[src/rtl/eval_window_ctrl.sv]
// One-signal check-window sequencer: arms on a rising edge of start, samples sig_a
// once or for win_len cycles, and reports pass/fail counts and a summarised result.
module eval_window_ctrl #(
  parameter int CNT_W = 8
) (
  input  logic             clk,
  input  logic             rst_n,
  input  logic             start,
  input  logic             mode,
  input  logic [CNT_W-1:0] win_len,
  input  logic             abort,
  input  logic             sig_a,
  output logic             busy,
  output logic             done,
  output logic             result,
  output logic             vacuous,
  output logic [CNT_W-1:0] pass_cnt,
  output logic [CNT_W-1:0] fail_cnt,
  output logic [CNT_W-1:0] first_fail_idx
);

  typedef enum logic [1:0] {IDLE, EVAL, DONE} state_t;

  localparam logic [CNT_W-1:0] ALL_ONES = '1;
  localparam logic [CNT_W-1:0] ONE      = CNT_W'(1);

  state_t           state, state_next;
  logic             start_q;
  logic             rise;
  logic             mode_q;
  logic [CNT_W-1:0] len_q;
  logic [CNT_W-1:0] idx;
  logic             last_sample;
  logic             empty_win;

  assign rise        = start & ~start_q;
  assign last_sample = !mode_q || (idx == (len_q - ONE));
  assign empty_win   = mode && (win_len == '0);

  // State register
  always_ff @(posedge clk) begin
    // NOTE: sequential state uses non-blocking assignments so every register sees pre-edge values.
    if (!rst_n) state <= IDLE;
    else        state <= state_next;
  end

  // Next-state logic; a rise in DONE re-arms exactly as in IDLE
  always_comb begin
    // NOTE: default assignment first keeps this block free of inferred latches.
    state_next = state;
    case (state)
      IDLE, DONE: begin
        if (rise) state_next = empty_win ? DONE : EVAL;
        else      state_next = IDLE;
      end
      EVAL: begin
        if (abort)            state_next = IDLE;
        else if (last_sample) state_next = DONE;
      end
      default: state_next = IDLE;
    endcase
  end

  // Output decode
  always_comb begin
    busy = 1'b0;
    done = 1'b0;
    case (state)
      EVAL:    busy = 1'b1;
      DONE:    done = 1'b1;
      default: ;
    endcase
  end

  // Window datapath: capture on arm, accumulate during EVAL, hold otherwise
  always_ff @(posedge clk) begin
    if (!rst_n) begin
      start_q        <= 1'b0;
      mode_q         <= 1'b0;
      len_q          <= '0;
      idx            <= '0;
      pass_cnt       <= '0;
      fail_cnt       <= '0;
      first_fail_idx <= ALL_ONES;
      result         <= 1'b0;
      vacuous        <= 1'b0;
    end else begin
      start_q <= start;
      case (state)
        IDLE, DONE: begin
          if (rise) begin
            mode_q         <= mode;
            len_q          <= win_len;
            idx            <= '0;
            pass_cnt       <= '0;
            fail_cnt       <= '0;
            first_fail_idx <= ALL_ONES;
            result         <= empty_win;
            vacuous        <= empty_win;
          end
        end
        EVAL: begin
          if (!abort) begin
            if (sig_a) begin
              pass_cnt <= pass_cnt + ONE;
            end else begin
              fail_cnt <= fail_cnt + ONE;
              if (first_fail_idx == ALL_ONES) first_fail_idx <= idx;
            end
            idx <= idx + ONE;
            // Result is settled on the final sample so it is valid in the DONE cycle
            if (last_sample) result <= (fail_cnt == '0) && sig_a;
          end
        end
        default: ;
      endcase
    end
  end

endmodule

[config.mk]
export PLATFORM = ihp-sg13g2
export DESIGN_NAME = eval_window_ctrl
export DESIGN_NICKNAME = d
export VERILOG_FILES = /design/src/rtl/eval_window_ctrl.sv
export SDC_FILE = /design/constraint.sdc
export NUM_CORES = 1
export LEC_CHECK = 0
export BUFFER_PORTS_ARGS = -buffer_cell sg13g2_buf_2
export CELL_PAD_IN_SITES_DETAIL_PLACEMENT = 0
export CELL_PAD_IN_SITES_GLOBAL_PLACEMENT = 1
export CORE_MARGIN = 24
export CORE_UTILIZATION = 25
export DETAILED_ROUTE_END_ITERATION = 8
export PLACE_DENSITY_LB_ADDON = 0.1
export SLEW_MARGIN = 10
export SYNTH_ARGS = -nofsm -noshare
export SYNTH_HDL_FRONTEND = slang
export SYNTH_SLANG_ARGS = --single-unit
[constraint.sdc]
create_clock -name clk -period 3.1 [get_ports clk]
set_input_delay 0.155 -clock clk [delete_from_list [all_inputs] [get_ports clk]]
set_output_delay 0.155 -clock clk [all_outputs]
set_load 0.02 [all_outputs]
==> metrics.md, run 1 <==
| Metric | Value |
|---|---|
| Outcome | `completed` |
| Mapped cell area | `0.00450 mm2` |
| R2R depth | `6` |
| Via density | `between 5 and 6` |
| Yosys warning total | `1` |
| DRT antenna net count | `0` |
| HP Class | `in2reg` |
| Number of global-route vias before repair | `2160` |
| Register area share after synthesis | `50.0%` |
| 1st-iter DRT viols | `between 80 and 90` |
| R2R Path End | `result` |
| Die W | `182 um` |
| GRT Total Usage | `approximately 3.8%` |
| Setup crit start | `len_q[1]` |
| Fmax | `0.702 GHz` |
| Worst skew pair latency | `0.23 ns` |
| Via count | `2012` |
| Synth cell types | `31` |
| Die area | `0.0332 mm2` |
| PwrDens | `between 200 and 250 mW/mm2` |
| H-tree level count | `3` |
| WL final | `8940 um` |
| Die height | `182 um` |
| Setup Viol. Count Final | `0` |
| RSZ-0062 raised after global routing | `false` |
| TAP cells | `0` |
| Most frequent cells in the layout | `dfrbpq_1 (46), tiehi (46), buf_2 (41)` |
| Worst hold slack | `0.105 ns` |
| Fraction of layout cells with a size suffix above 1 | `14.2%` |
| Antenna violations before repair | `0` |
| Core ar. | `0.0172 mm2` |
| Gr ovfl total | `0` |
| LEAKAGE | `752 nW` |
| Global placement routability congestion | `0.484` |
| Critical Path End Type | `flop` |
| Syn Area/Cell | `between 15 and 20 um2` |
| Drt wl/cell | `approximately 24 um` |
| Slew at the pin closest to its max-slew limit | `0.311 ns` |
| Port bufs | `41` |
| Final Skew | `0.00674 ns` |
| Final net count | `around 390` |
| Synth area leaders | `dfrbpq_1 (50%), o21ai_1 (5.0%), nor2_1 (4.2%), xor2_1 (4.2%), and2_1 (4.0%)` |
| Cts hold-fix bufs | `0` |
| PostCTS Resize Cnt | `0` |
| Diode count | `0` |
| Critical path depth in cells | `6` |
| CP Data Required Time | `3.22 ns` |
| Largest delay share family, worst path | `compound AO/OA/AOI/OAI gates` |
| Row count | `34` |
| CTS Buffer Depth | `2` |
| Crit path cell chain | `or4_1 > or3_1 > a21o_1 > a221oi_1 > a21oi_1 > mux2_1` |
| IO Pins | `42` |
| Min cycle time layout | `1.42 ns` |
| Fill count | `1180` |
| Crit path arrival time | `1.54 ns` |
| Share of the synthesized area in the top cell type | `between 50% and 60%` |
| First-pass GRT wire length | `14100 um` |
| Hold depth | `2` |
| Post-CTS Setup Bufs | `0` |
| Area Overhead vs Synth | `18.5%` |
| CP startpoint kind | `flop` |
| R2R Setup Slk | `roughly 1.7 ns` |
| Critical path's largest stage delay | `0.27 ns` |
| TritonCTS buffer count | `9` |
| Starting Density | `26.2%` |
| TNS Setup | `0 ns` |
| Worst reg2reg path startpoint | `len_q[1]` |
| Synthesized flop and latch total | `46` |
| Highest ir drop seen on vdd | `1130 uV` |
| CTS tree | `built` |
| Cells after synthesis | `approximately 280` |
| Total power | `1.15 mW` |
| Residual DRC | `0` |
| Root cell of the clock tree | `buf_4` |
| Max-fanout violation count | `0` |
| Worst Path Buf+Inv | `0` |
| Max-Slew Margin vs Limit | `87.6%` |
| Worst setup path endpoint | `result` |
| Max_cap viols | `0` |
| Yosys top cell by area | `dfrbpq_1` |
| Post-detail-place hpwl | `about 7200 um` |
| DRT Pass-1 Iters | `4` |
| Clk slew on worst S/H paths | `roughly 0.050 ns` |
| Number of clock sinks | `46` |
| Post-route clock period utilization | `45.9%` |
| Largest net degree at the start of global routing | `9` |
| Final Max Tran Viols | `0` |
| CP Class | `reg2reg` |
| Critical path fanouts, max | `7` |
| Slowest CP cell | `or4_1` |
| Final Hold Fails | `0` |
==> metrics by stage <==
step           utilization (%)  cells  setup WS (ns)  cell area [um2]
2_1_floorplan                -    322           1.84             4830
3_3_place_gp              30.2    363           1.72             5200
3_5_place_dp              30.2    363           1.68             5200
4_1_cts                   31.0    374           1.66             5340
5_1_grt                   31.0    374           1.52             5340
6_report                  31.0    374           1.68             5340
==> worst register-to-register path: cells and delay by family (launching register included) <==
family / cells / stage delay (ns)
AOI/OAI and AO/OA: 3 / 0.49
and+or+nand+nor: 2 / 0.43
DFF: 1 / 0.24
muxes: 1 / 0.15
==> registers in the layout, indices dropped and copies added (netlist names) <==
signal,flops
pass_cnt,8
result,1
fail_cnt,8
vacuous,1
idx,8
first_fail_idx,8
start_q,1
mode_q,1
len_q,8
state,2
==> cells in the mapped netlist <==
master / number
inv_1: 11
tiehi: 1
and3_1: 1
o21ai_1: 25
nor4_1: 8
nor3_1: 14
a21o_1: 2
nand3_1: 12
nand4_1: 7
nor3_2: 1
or2_1: 1
buf_1: 9
nor2_1: 26
nand2b_2: 1
nor2b_1: 7
nand2_1: 21
or4_1: 1
inv_2: 1
or3_1: 1
a21oi_1: 15
and2_1: 20
mux2_1: 9
buf_2: 3
xnor2_1: 10
dfrbpq_1: 46
xor2_1: 13
a22oi_1: 3
nand3b_1: 3
and4_1: 2
a221oi_1: 1
nand2b_1: 2
==> cell families (layout without fill, tap and decap cells) <==
kind of cell	Yosys count	count (layout)	share of synthesized area [%]
AOI/OAI and AO/OA	46	46	9.67
xor gates and xnor gates	23	23	7.41
buffers and inverters	24	76	3.55
DFF	46	46	50.0
muxes	9	9	3.63
other	1	46	0.161
and+or+nand+nor	128	128	25.5
==> per-layer routing <==
layer | routed length, um | vias up | track usage, %
Metal5 | 5 | - | 0
Metal1 | - | 1134 | -
Metal2 | 4340 | 867 | 8.25
Metal4 | 55 | 2 | 0
Metal3 | 4540 | 9 | 7.03
==> worst min path at each step <==
stage,to,from
final,start_q,start
after global routing,start_q,start
after CTS,start_q,start
after detailed placement,pass_cnt[6],pass_cnt[6]
after global placement,pass_cnt[6],pass_cnt[6]
after floorplan,start_q,start
==> report_power, final <==
part / switching [mW] / internal (mW)
clock: 0.137 / 0.109
combinational: 0.0550 / 0.0357
sequential: 0.00859 / 0.803
total: 0.200 / 0.947
==> layout make-up <==
type / instances / area [um2] / share of cell area, %
Clock buffer: 9 / 131 / 2.45
Inverter: 12 / 67.1 / 1.26
Tie cell: 46 / 334 / 6.25
Multi-Input combinational cell: 206 / 2080 / 39.0
Sequential cell: 46 / 2250 / 42.2
Clock inverter: 2 / 10.9 / 0.204
Timing Repair Buffer: 53 / 459 / 8.60
No activity file was read; power rests on OpenSTA's default activity.
==> run 2: changes to the inputs <==
==> constraint.sdc (replaced) <==
create_clock -name clk -period 1.5 [get_ports clk]
set_input_delay 0.075 -clock clk [delete_from_list [all_inputs] [get_ports clk]]
set_output_delay 0.075 -clock clk [all_outputs]
set_load 0.02 [all_outputs]
==> metrics.md, run 2 (same netlist as run 1, synthesis figures left out) <==
| Metric | Value |
|---|---|
| Number of clock sinks | `46 (unchanged)` |
| Most frequent cells in the layout | `dfrbpq_1 (46), tiehi (46), buf_2 (43)` |
| LEAKAGE | `749 nW (-0.45%)` |
| Final Hold Fails | `0 (unchanged)` |
| Post-detail-place hpwl | `7220 um (+0.98%)` |
| HP Class | `in2reg` |
| Global placement routability congestion | `0.487 (+0.64%)` |
| Drt wl/cell | `23.7 um (-0.95%)` |
| Cts hold-fix bufs | `0 (unchanged)` |
| Proportion of power drawn by flip-flops and latches | `70.3% (-0.4 points)` |
| Area Overhead vs Synth | `19.7%` |
| TNS Setup | `0 ns (unchanged)` |
| Slowest CP cell | `or4_1` |
| Final Skew | `0.0100 ns (+0.00329 ns)` |
| IO Pins | `42 (unchanged)` |
| Setup crit start | `len_q[0]` |
| Combinational share of power | `8.1% (+0.2 points)` |
| Port bufs | `41 (unchanged)` |
| CP startpoint kind | `flop` |
| RSZ-0062 raised after global routing | `false` |
| DRT antenna net count | `0 (unchanged)` |
| Gr ovfl total | `0 (unchanged)` |
| Metal3 wire len | `4580 um (+0.79%)` |
| Die height | `182 um (unchanged)` |
| PwrDens | `442 mW/mm2 (+110%)` |
| Residual DRC | `0 (unchanged)` |
| Clock power share | `21.6% (+0.2 points)` |
| R2R Setup Slk | `0.15 ns (-1.52 ns)` |
| Setup Viol. Count Final | `0 (unchanged)` |
| Fraction of layout cells with a size suffix above 1 | `14.4% (+0.26 points)` |
| Worst skew pair latency | `0.24 ns (about the same)` |
| Total power | `2.38 mW (+110%)` |
| TritonCTS buffer count | `9 (unchanged)` |
| Critical path depth in cells | `7 (+1)` |
| Core Util, Final | `31.3% (+0.32 points)` |
| Row count | `34 (unchanged)` |
| Number of global-route vias before repair | `2178 (+0.83%)` |
| Max-fanout violation count | `0 (unchanged)` |
| Crit path cell chain | `or4_1 > or3_1 > a21o_1 > a221oi_1 > buf_2 > a21oi_1 > mux2_1` |
| Via count | `2034 (+1.1%)` |
| Cell-internal power | `1.96 mW (+110%)` |
| Worst reg2reg path startpoint | `len_q[0]` |
| R2R Path End | `result` |
| WL final | `9020 um (+0.91%)` |
| Core ar. | `0.0172 mm2 (unchanged)` |
| Critical Path End Type | `flop` |
| Highest ir drop seen on vdd | `3480 uV (+210%)` |
| Slew at the pin closest to its max-slew limit | `0.215 ns (-0.0959 ns)` |
| H-tree level count | `3 (unchanged)` |
| Fill count | `1200 (+1.7%)` |
| Diode count | `0 (unchanged)` |
| Fmax | `0.743 GHz (+5.9%)` |
| Max-Slew Margin vs Limit | `91.4% (+3.8 points)` |
| Final Non-Filler Cells | `381 (+1.9%)` |
| Largest net degree at the start of global routing | `9 (unchanged)` |
| First-pass GRT wire length | `13900 um (-0.82%)` |
| Final Max Tran Viols | `0 (unchanged)` |
| Antenna violations before repair | `0 (unchanged)` |
| Outcome | `completed` |
| Min cycle time layout | `1.35 ns (-0.0790 ns)` |
| Clk slew on worst S/H paths | `0.06 ns (about the same)` |
| Die W | `182 um (unchanged)` |
| WL Metal2 | `4420 um (+1.8%)` |
| Net Sw Power | `422 uW (+110%)` |
| GRT Total Usage | `3.79% (-0.0059 points)` |
| Cells after DPL | `369 (+1.7%)` |
| R2R depth | `7 (+1)` |
| Worst Path Buf+Inv | `1 (+1)` |
| Die area | `0.0332 mm2 (unchanged)` |
| CP Data Required Time | `1.63 ns (-1.59 ns)` |
| Root cell of the clock tree | `buf_4` |
| Crit path arrival time | `1.47 ns (-0.07 ns)` |
| Starting Density | `26.2% (unchanged)` |
| Critical path's largest stage delay | `0.27 ns (about the same)` |
| Worst setup path endpoint | `result` |
| 1st-iter DRT viols | `75 (-14%)` |
| CTS Buffer Depth | `2 (unchanged)` |
| CP Class | `reg2reg` |
| Post-route clock period utilization | `89.7% (+44 points)` |
| Largest delay share family, worst path | `simple AND/OR/NAND/NOR gates` |
| Final net count | `395 (+1.8%)` |
| CTS tree | `built` |
| Max_cap viols | `0 (unchanged)` |
| DRT Pass-1 Iters | `3 (-1)` |
| Metal4 WL | `28 um (-49%)` |
| TAP cells | `0 (unchanged)` |
| Via density | `5.34 (-0.76%)` |
| Critical path fanouts, max | `6 (-1)` |
| Switching Fraction | `17.7% (+0.26 points)` |
| Top Metal Used | `Metal4` |
==> run 2: cell count changes in the layout (fill, tap and decap cells not counted), sizes merged <==
cell | previous run | this run
buf | 62 | 69
==> run 2: timing repair <==
action	CTS	global route
resized for setup	0	0
setup buffers	0	1
endpoints found under the setup margin	0	1
==> run 2: routing by layer <==
layer	track usage, %	vias up
Metal2	8.29	882
Metal4	0	0
Metal1	-	1145
Metal3	6.98	7
Metal5	0	-
==> run 2: how the worst min path moves through the flow <==
| stage | start | to | slack (ns) | cells after the start |
|---|---|---|---|---|
| floorplan | start | start_q | 0.16 | 1 |
| global placement | start | start_q | 0.26 | 2 |
| detailed placement | start | start_q | 0.26 | 2 |
| CTS | start | start_q | 0.005 | 2 |
| global route | start | start_q | 0.002 | 2 |
| finish | start | start_q | 0.01 | 2 |
==> run 2: final cells by class <==
| class | count | area [um2] | share of cell area [%] |
|---|---|---|---|
| sequential | 46 | 2250 | 41.8 |
| multi-input combinational | 206 | 2080 | 38.6 |
| timing repair buffer | 60 | 513 | 9.52 |
| tie | 46 | 334 | 6.19 |
| clock buffer | 9 | 131 | 2.42 |
| inverter | 12 | 67.1 | 1.24 |
| clock inverter | 2 | 10.9 | 0.202 |
==> run 2: power by group through the flow <==
stage | Combinational [mW] | Sequential (mW) | Clock (mW)
final | 0.194 | 1.67 | 0.515
after CTS | 0.196 | 1.67 | 0.541
after detailed placement | 0.195 | 1.70 | 0
after floorplan | 0.131 | 1.70 | 0
after global routing | 0.221 | 1.68 | 0.587
after global placement | 0.196 | 1.70 | 0
==> run 2: metrics by stage <==
| stage | setup WS, ns | hold slack, ns | instance area [um2] |
|---|---|---|---|
| 4_1_cts | 0.0784 | 0.00471 | 5380 |
| 2_1_floorplan | 0.240 | 0.162 | 4830 |
| 6_report | 0.155 | 0.0113 | 5390 |
| 3_3_place_gp | 0.109 | 0.264 | 5240 |
| 5_1_grt | 0.0663 | 0.00204 | 5390 |
| 3_5_place_dp | 0.0995 | 0.264 | 5240 |
